## config.mk

```make
export PLATFORM = asap7
export DESIGN_NAME = volley_sequencer
export DESIGN_NICKNAME = d
export VERILOG_FILES = /design/src/rtl/volley_sequencer.sv
export SDC_FILE = /design/constraint.sdc
export NUM_CORES = 1
export LEC_CHECK = 0
export BUFFER_PORTS_ARGS = -buffer_cell BUFx2_ASAP7_75t_R
export CAP_MARGIN = 30
export CELL_PAD_IN_SITES_DETAIL_PLACEMENT = 1
export CELL_PAD_IN_SITES_GLOBAL_PLACEMENT = 1
export CORE_ASPECT_RATIO = 2
export CORE_MARGIN = 2
export CORE_UTILIZATION = 43
export CORNER = TC
export DETAILED_ROUTE_END_ITERATION = 7
export MAX_ROUTING_LAYER = M5
export PLACE_DENSITY_LB_ADDON = 0.1
export REMOVE_ABC_BUFFERS = 1
export SLEW_MARGIN = 10
export SYNTH_ARGS = -nofsm -noshare
export SYNTH_HDL_FRONTEND = slang
export SYNTH_SLANG_ARGS = --single-unit
```

## constraint.sdc

```tcl
# times in ps, capacitances in fF
create_clock -name clk -period 315 [get_ports clk]
set_clock_uncertainty 15 [all_clocks]
set_input_delay 47.25 -clock clk [delete_from_list [all_inputs] [get_ports clk]]
set_output_delay 47.25 -clock clk [all_outputs]
set_load 5 [all_outputs]
```

## src/rtl/volley_sequencer.sv

```systemverilog
// Sequences one spiking layer through its time window: buffers the next volley,
// drives time_val, captures the layer output and returns it over valid/ready.
module volley_sequencer #(
  parameter int TIME_PERIOD = 8,
  parameter int NUM_SPIKES  = 16,
  parameter int TBITS       = $clog2(TIME_PERIOD) + 1
) (
  input  logic                        clk,
  input  logic                        rst,
  input  logic                        in_valid,
  output logic                        in_ready,
  input  logic [NUM_SPIKES*TBITS-1:0] in_spike_times,
  input  logic                        pause,
  output logic [TBITS-1:0]            layer_time_val,
  output logic [NUM_SPIKES*TBITS-1:0] layer_spike_times,
  input  logic [TBITS-1:0]            layer_out_spike_time,
  output logic                        out_valid,
  input  logic                        out_ready,
  output logic [TBITS-1:0]            out_spike_time,
  output logic                        busy,
  output logic [15:0]                 volley_count
);

  localparam logic [TBITS-1:0] TIME_IDLE = TBITS'(TIME_PERIOD);
  localparam logic [TBITS-1:0] TIME_LAST = TBITS'(TIME_PERIOD - 1);

  typedef enum logic [1:0] {IDLE, RUN, CAPTURE} state_t;

  state_t                        state_reg, state_next;
  logic [NUM_SPIKES*TBITS-1:0]   buf_reg;
  logic                          buf_full_reg, buf_full_next;
  logic [NUM_SPIKES*TBITS-1:0]   active_reg;
  logic [TBITS-1:0]              time_reg, time_next;
  logic                          out_valid_reg, out_valid_next;
  logic [TBITS-1:0]              out_reg;
  logic [15:0]                   count_reg, count_next;
  logic                          accept;
  logic                          load_active;
  logic                          capture;

  assign accept = in_valid && !buf_full_reg;

  always_comb begin
    state_next  = state_reg;
    time_next   = time_reg;
    load_active = 1'b0;
    capture     = 1'b0;
    case (state_reg)
      IDLE: begin
        time_next = TIME_IDLE;
        if (buf_full_reg) begin
          state_next  = RUN;
          load_active = 1'b1;
          time_next   = '0;
        end
      end
      RUN: begin
        if (!pause) begin
          if (time_reg == TIME_LAST) begin
            state_next = CAPTURE;
            time_next  = TIME_IDLE;
          end else begin
            time_next = time_reg + 1'b1;
          end
        end
      end
      CAPTURE: begin
        // time_val parked at TIME_PERIOD keeps the layer output frozen while stalled
        time_next = TIME_IDLE;
        if (!out_valid_reg || out_ready) begin
          capture = 1'b1;
          if (buf_full_reg) begin
            state_next  = RUN;
            load_active = 1'b1;
            time_next   = '0;
          end else begin
            state_next = IDLE;
          end
        end
      end
      default: begin
        state_next = IDLE;
        time_next  = TIME_IDLE;
      end
    endcase

    buf_full_next = buf_full_reg;
    if (accept)
      buf_full_next = 1'b1;
    else if (load_active)
      buf_full_next = 1'b0;

    // a capture on the drain edge keeps out_valid high with the new value
    out_valid_next = out_valid_reg;
    if (capture)
      out_valid_next = 1'b1;
    else if (out_valid_reg && out_ready)
      out_valid_next = 1'b0;

    count_next = capture ? count_reg + 16'd1 : count_reg;
  end

  always_ff @(posedge clk) begin
    if (rst) begin
      state_reg     <= IDLE;
      buf_reg       <= '0;
      buf_full_reg  <= 1'b0;
      active_reg    <= '0;
      time_reg      <= TIME_IDLE;
      out_valid_reg <= 1'b0;
      out_reg       <= '0;
      count_reg     <= '0;
    end else begin
      state_reg     <= state_next;
      buf_full_reg  <= buf_full_next;
      time_reg      <= time_next;
      out_valid_reg <= out_valid_next;
      count_reg     <= count_next;
      if (accept)
        buf_reg <= in_spike_times;
      if (load_active)
        active_reg <= buf_reg;
      if (capture)
        out_reg <= layer_out_spike_time;
    end
  end

  assign in_ready          = !buf_full_reg;
  assign layer_time_val    = time_reg;
  assign layer_spike_times = active_reg;
  assign out_valid         = out_valid_reg;
  assign out_spike_time    = out_reg;
  assign volley_count      = count_reg;
  assign busy              = (state_reg != IDLE) || buf_full_reg || out_valid_reg;

endmodule

```

* Word level (Yosys, flattened, before mapping) *
Cells that the tools add are included.

operators by class
  $add $sub $neg = 2
  equality and inequality tests = 7
  multiplexer cells = 20
  reductions and logical operators = 12

operators with widths
  cell                                                  number
  adder 16 x 1 -> 16 bit (second input constant)        1
  2-to-1 mux 4 bit                                      4
  case mux 4 bit (3 select lines)                       1
  2-to-1 mux 1 bit                                      9
  2-to-1 mux 2 bit                                      4
  inequality test 2 bit (second input constant)         4
  case mux 2 bit (3 select lines)                       1
  nonzero test 2 bit                                    3
  adder 4 x 1 -> 4 bit (second input constant)          1
  equality test 4 x 3 -> 1 bit (second input constant)  1
  AND reduction 4 bit                                   1
  logical OR 1 bit                                      3
  equality test 2 x 1 -> 1 bit (second input constant)  1
  equality test 2 bit (second input constant)           1
  logical AND 1 bit                                     2
  zero test 1 bit                                       2
  zero test 2 bit                                       1
  case mux 1 bit (2 select lines)                       1

word-level totals
  flip-flop bits (word level) = 156

* Depth between registers and ports, before layout *
Gate-level depths: netlist of run 1.

  word-level depth = 6
  mapped depth = 7

* Least setup slack after synthesis of run 1 *
Ideal clock, no wire load.

  path type = reg2reg
  from = reg buf_full_reg
  to = reg active_reg[10] (netlist: layer_spike_times[10])
  data arrival time = 262.2 ps
  setup slack = 31.0 ps
  cell stages (with the launch flop) = 7
  clock period less this slack = 284.0 ps
  cell sequence = DFFHQNx1 > INVx1 > AND3x1 > BUFx2 > BUFx2 > NAND2x1 > OA211x2

on the way
  longest elaborated chain between the ends = 3

ends and longest elaborated chain
  item                               RTL line  text
  start, declared                    31        logic buf_full_reg, buf_full_next;
  start signal, assigned             115       buf_full_reg <= buf_full_next;
  2-to-1 mux 1 bit *                 51, 72
  2-to-1 mux 1 bit                   70        if (!out_valid_reg || out_ready) begin
  case mux 1 bit (2 select lines) *  48        case (state_reg)
  end signal, assigned               122       active_reg <= buf_reg;
  end, declared                      32        logic [NUM_SPIKES*TBITS-1:0] active_reg;

Mark *: on every way between the ends. The rest lies on a longest branch, timed or not.
A chain may end at the register's enable or synchronous reset.

* Worst setup path in the final report of run 1 *
  from = reg out_valid_reg (netlist: out_valid)
  to = reg active_reg[43] (netlist: layer_spike_times[43])

on the way
  longest elaborated chain between the ends = 4

ends and longest elaborated chain
  item                             RTL line  text
  start, declared                  34        logic out_valid_reg, out_valid_next;
  start signal, assigned           117       out_valid_reg <= out_valid_next;
  zero test 1 bit                  70
  logical OR 1 bit                 70
  2-to-1 mux 1 bit                 70
  case mux 1 bit (2 select lines)  48

No other way between the ends.

==> impl_metrics.yaml, run 1 <==
run_status:
  status: "completed"
worst_setup_path:
  path_class: "register to register"
  arrival_ps: 367
  crit_family: "simple AND/OR/NAND/NOR gates"
  cp_num_buf_inv: 1
  crit_path_end_kind: "register"
  timing.reg2reg.setup_slack_ps: 2
  crit_fanout: 76
  cp.required_ps: 370
  worstPathCellList: "OR3x1 > AND3x1 > BUFx24 > NAND2x1 > OA211x2"
  critPathSlowestCell: "DFFHQNx1"
  cp_slowest_stage_delay_ps: 67
  start_kind: "register"
drt:
  first_iter_violations: 192
  drt_first_pass_iters: 4
  wl_m2_um: 755
  drc: 0
  ant_nets: 0
  drt-total-wl_um: 2270
  wl_m3_um: 1160
  m4_length_um: 232
  vias: 6880
  vias_per_cell: 6.22
  wl_per_cell_um: 2.05
yosys:
  syn_area_per_cell_sq_um: 0.137
  synthTopCellsByArea: "DFFHQNx1 (51%), OA211x2 (18%), NAND2x1 (13%)"
  yosys.area_share.simple_pct: 19.7
  synth_comb_area_leader: "simple AND/OR/NAND/NOR gates"
  async_flop_share_pct: 0
  synth_area_sq_um: 89.8
  yosysMostFrequentCell: "DFFHQNx1"
  yosysSeqAreaShare_pct: 50.7
  yosys_warnings: 1
  synthTopCellsByCount: "DFFHQNx1 (156), NAND2x1 (137), OA211x2 (137), INVx1 (94), BUFx2 (48)"
  synth-main-ff-cell: "DFFHQNx1"
  synth_cell_types: 25
  synth_top_area_share_pct: 50.7
  synth_compound_area_share_pct: 19.6
  synth_xor_area_share_pct: 1.07
  synth_fa_ha_area_share_pct: 0
  synthCells: 654
  synth-seq-cells: 156
  yosys.area.top_type: "DFFHQNx1"
placement:
  gp_congestion: 0.602
  dp_hpwl_um: 1560
  portBuffers: 163
  post-place-ws_ps: 23.6
  placed_area_sq_um: 104
cts:
  cts_hold_buf: 142
  cts_root_buf: "BUFx4"
  cts_tree: "done"
  clk_latency_ps: 86
  numCtsBuffers: 17
  clkTransAtPathRegs_ps: 15
  cts_buffer_depth: 2
  cts_setup_buffers: 0
  cts-htree-levels: 4
  clkSinkCount: 156
  ctsResizeCount: 0
worst_hold_path:
  hp-class: "input pin to register"
floorplan:
  num_rows: 75
  core_sq_um: 206
  fp.dieW_um: 14.2
  initial_core_util_pct: 43.7
  io_pins: 164
  dieArea_sq_um: 347
  die_h_um: 24.4
sta:
  setup_viol: 0
  worst_pin_slew_ps: 146
  fmax_mhz: 3200
  fin_ws_ps: 2.24
  rsz0062_at_grt: "no"
  period_share_pct: 99.3
  report.final.slew_viol_count: 0
  period_needed_ps: 313
  finalHoldViolCount: 0
  max-slew-margin-rel_pct: 54.4
grt:
  grt_pass1_wl_um: 3560
  first_global_vias: 7112
  grt_use_total_pct: 10.4
  grt_start_max_net_pins: 77
  gr-total-overflow: 0
finish:
  areaGrowthSynthToFinish_pct: 33.2
  drive_above_1_share_pct: 53.3
  final_area_sq_um: 120
  n_antenna_cell: 0
  nets: 1020
flow_run:
  drv_cap: 0
power:
  peakVddDrop_v: 0.00529
  power_leakage_nw: 107
  powerDensity_mw_per_mm2: 12300
cell families (layout without fill, tap and decap cells):
logic type	Yosys count	in the layout
buffers and inverters	145	447
DFF	156	156
xor gates and xnor gates	6	6
AOI/OAI and AO/OA	153	153
and+or+nand+nor	194	194
power breakdown:
part	total [mW]	switching, mW	internal (mW)	leakage, nW
Combinational	0.286	0.154	0.132	65.3
Clock	0.506	0.215	0.291	6.90
Sequential	0.683	0.0270	0.656	35.0
Total	1.47	0.396	1.08	107
layout by cell type (no fill, tap or decap), types with 2 or more instances in the layout:
cell type  count
AND2x2         7
AND3x1         9
AND5x1         3
AO21x1         6
BUFx10        17
BUFx2        307
BUFx24         2
BUFx3         16
BUFx4f         2
BUFx6f         3
DFFHQNx1     156
INVx1         93
INVx3          5
NAND2x1      137
NOR2x1         7
NOR3x1         4
OA211x2      137
OA21x2         2
OAI21x1        7
OR2x2          3
OR3x1          9
OR4x1          7
OR5x1          5
XNOR2x2        5
final cells by class:
class	instances	area [sq um]
clock buffer	23	4.39
clock inverter	5	0.394
fill	1518	86.0
inverter	94	4.14
multi-input combinational	353	36.3
sequential	156	45.5
tap	150	4.37
timing repair buffer	325	24.5
per-stage QoR:
| step | setup TNS [ps] | cells | hold WS (ps) | total power, mW | utilization [%] |
|---|---|---|---|---|---|
| 6_report | 0 | 1106 | 8.81 | 1.47 | 58.2 |
| 5_1_grt | 0 | 1106 | 4.73 | 1.51 | 58.2 |
| 4_1_cts | 0 | 1106 | 4.76 | 1.48 | 58.2 |
| 3_5_place_dp | 0 | 936 | 56.3 | 0.956 | 50.8 |
| 3_3_place_gp | 0 | 936 | 54.4 | 0.951 | 50.8 |
| 2_1_floorplan | -43767 | 603 | 27.0 | 0.913 | - |
per-layer routing:
| layer | global-route usage (%) | vias up | part of all wire (%) |
|---|---|---|---|
| M6 | - | 0 | 0 |
| M7 | - | - | 0 |
| M5 | 2.92 | 0 | 5.3 |
| M4 | 4.72 | 90 | 10 |
| M1 | - | 2765 | - |
| M3 | 17.2 | 315 | 51 |
| M2 | 14.0 | 3710 | 33 |
worst min-delay path, cell delays in order:
cell and delay [ps]:
BUFx2 14, BUFx2 19, INVx3 15, AND2x2 25
path summary, 6_finish.rpt:
check / startpoint / end / cells after the start
min: rst / volley_count[8] / 4
max: out_valid / layer_spike_times[43] / 5
max reg2reg: out_valid / layer_spike_times[43] / 5
min reg2reg: volley_count[7] / volley_count[7] / 2
Power figures use the tool's default switching activity.
==> run 2: changes to the inputs <==
--- a/config.mk
+++ b/config.mk
@@ -17,6 +17,7 @@
 export MAX_ROUTING_LAYER = M5
 export PLACE_DENSITY_LB_ADDON = 0.1
 export REMOVE_ABC_BUFFERS = 1
+export SETUP_SLACK_MARGIN = 15.0
 export SLEW_MARGIN = 10
 export SYNTH_ARGS = -nofsm -noshare
 export SYNTH_HDL_FRONTEND = slang
==> impl_metrics.yaml, run 2 (synthesized netlist as in run 1, its figures left out) <==
run_status:
  status: "completed"
drt:
  first_iter_violations: 197
  wl_m2_um: 762
  wl_m3_um: 1160
  drt_first_pass_iters: 4
  drt-total-wl_um: 2270
  vias: 6862
  drc: 0
  m4_length_um: 229
  ant_nets: 0
  vias_per_cell: 6.18
  wl_per_cell_um: 2.05
worst_setup_path:
  cp.required_ps: 253
  start_kind: "register"
  crit_path_end_kind: "output pin"
  cp_num_buf_inv: 3
  arrival_ps: 230
  critPathSlowestCell: "DFFHQNx1"
  crit_family: "flip-flops"
  path_class: "register to output pin"
  worstPathCellList: "BUFx3 > AND4x1 > INVx1 > BUFx2"
  timing.reg2reg.setup_slack_ps: 25
  cp_slowest_stage_delay_ps: 60
  crit_fanout: 3
grt:
  grt.busiest_layer: "M3"
  gr-total-overflow: 0
  grt_use_total_pct: 10.4
  m4_usage_pct: 4.71
  grt_pass1_wl_um: 3560
  use_m3_pct: 17.2
  grt_start_max_net_pins: 77
  grt_use_m2_pct: 14.1
  first_global_vias: 7126
cts:
  cts-htree-levels: 4
  clk_latency_ps: 85
  cts_tree: "done"
  cts_root_buf: "BUFx4"
  numCtsBuffers: 17
  clkTransAtPathRegs_ps: 15
  clkSinkCount: 156
  cts_buffer_depth: 2
sta:
  finalHoldViolCount: 0
  max-slew-margin-rel_pct: 61.7
  worst_pin_slew_ps: 123
  setup_viol: 0
  report.final.slew_viol_count: 0
  fmax_mhz: 3420
  period_share_pct: 92.8
  period_needed_ps: 292
  rsz0062_at_grt: "yes"
  whs_ps: 9.12
  finalSetupTns_ps: 0
power:
  power_leakage_nw: 108
  powerDensity_mw_per_mm2: 12300
  p_total_mw: 1.48
  peakVddDrop_v: 0.00528
floorplan:
  initial_core_util_pct: 43.7
  core_sq_um: 206
  die_h_um: 24.4
  dieArea_sq_um: 347
  fp.dieW_um: 14.2
  num_rows: 75
  io_pins: 164
finish:
  nets: 1025
  n_antenna_cell: 0
  layout_common_cells: "BUFx2 (307), DFFHQNx1 (156), NAND2x1 (137), OA211x2 (137), INVx1 (93)"
  fin_util_pct: 58.4
  drive_above_1_share_pct: 53.7
  layout.cells.most_common: "BUFx2"
  areaGrowthSynthToFinish_pct: 33.8
  final_area_sq_um: 120
flow_run:
  drv_cap: 0
placement:
  portBuffers: 163
  dp_hpwl_um: 1560
  gp_congestion: 0.602
  placed_area_sq_um: 104
worst_hold_path:
  hp-class: "input pin to register"
## run 2: routing by layer
| layer | up-vias | part of all wire [%] |
|---|---|---|
| M1 | 2775 | - |
| M2 | 3695 | 34 |
| M3 | 302 | 51 |
| M4 | 90 | 10 |
| M5 | 0 | 5.4 |
| M6 | 0 | 0 |
| M7 | - | 0 |
## run 2: layout make-up
class | instances | area (sq um)
Sequential cell | 156 | 45.5
Fill cell | 1519 | 85.5
Clock inverter | 5 | 0.394
Timing Repair Buffer | 330 | 25.0
Inverter | 94 | 4.14
Multi-Input combinational cell | 353 | 36.3
Clock buffer | 23 | 4.39
Tap cell | 150 | 4.37
## run 2: per-stage QoR
stage,std cells,worst slack (ps)
after global routing,1111,11.3
after global placement,936,27.9
after detailed placement,936,23.6
after floorplan,603,-343
final,1111,22.6
after CTS,1108,21.5
## run 2: timing repair
item                                    4_1_cts  5_1_grt
hold buffers                                142        0
endpoints found under the setup margin        1       17
setup buffers                                 2        3
endpoints found under the hold margin        75        0
resized for setup                             2        1
## run 2: final timing paths
check,from,endpoint,cells past startpoint
max,out_valid,busy,4
min,rst,volley_count[8],4
max reg2reg,out_valid,volley_count[10],5
min reg2reg,volley_count[7],volley_count[7],2
## run 2: where the power goes
part / leakage [nW] / switching [mW] / internal, mW
clock network: 6.90 / 0.215 / 0.291
registers: 35.0 / 0.0267 / 0.656
logic: 66.3 / 0.154 / 0.134
total: 108 / 0.396 / 1.08
## run 2: worst register-to-register path, stage by stage, from the launching register on
cell and delay, ps:
DFFHQNx1 60, BUFx3 24, NOR2x1 28, OR5x1 79, OR5x1 59, OAI21x1 11
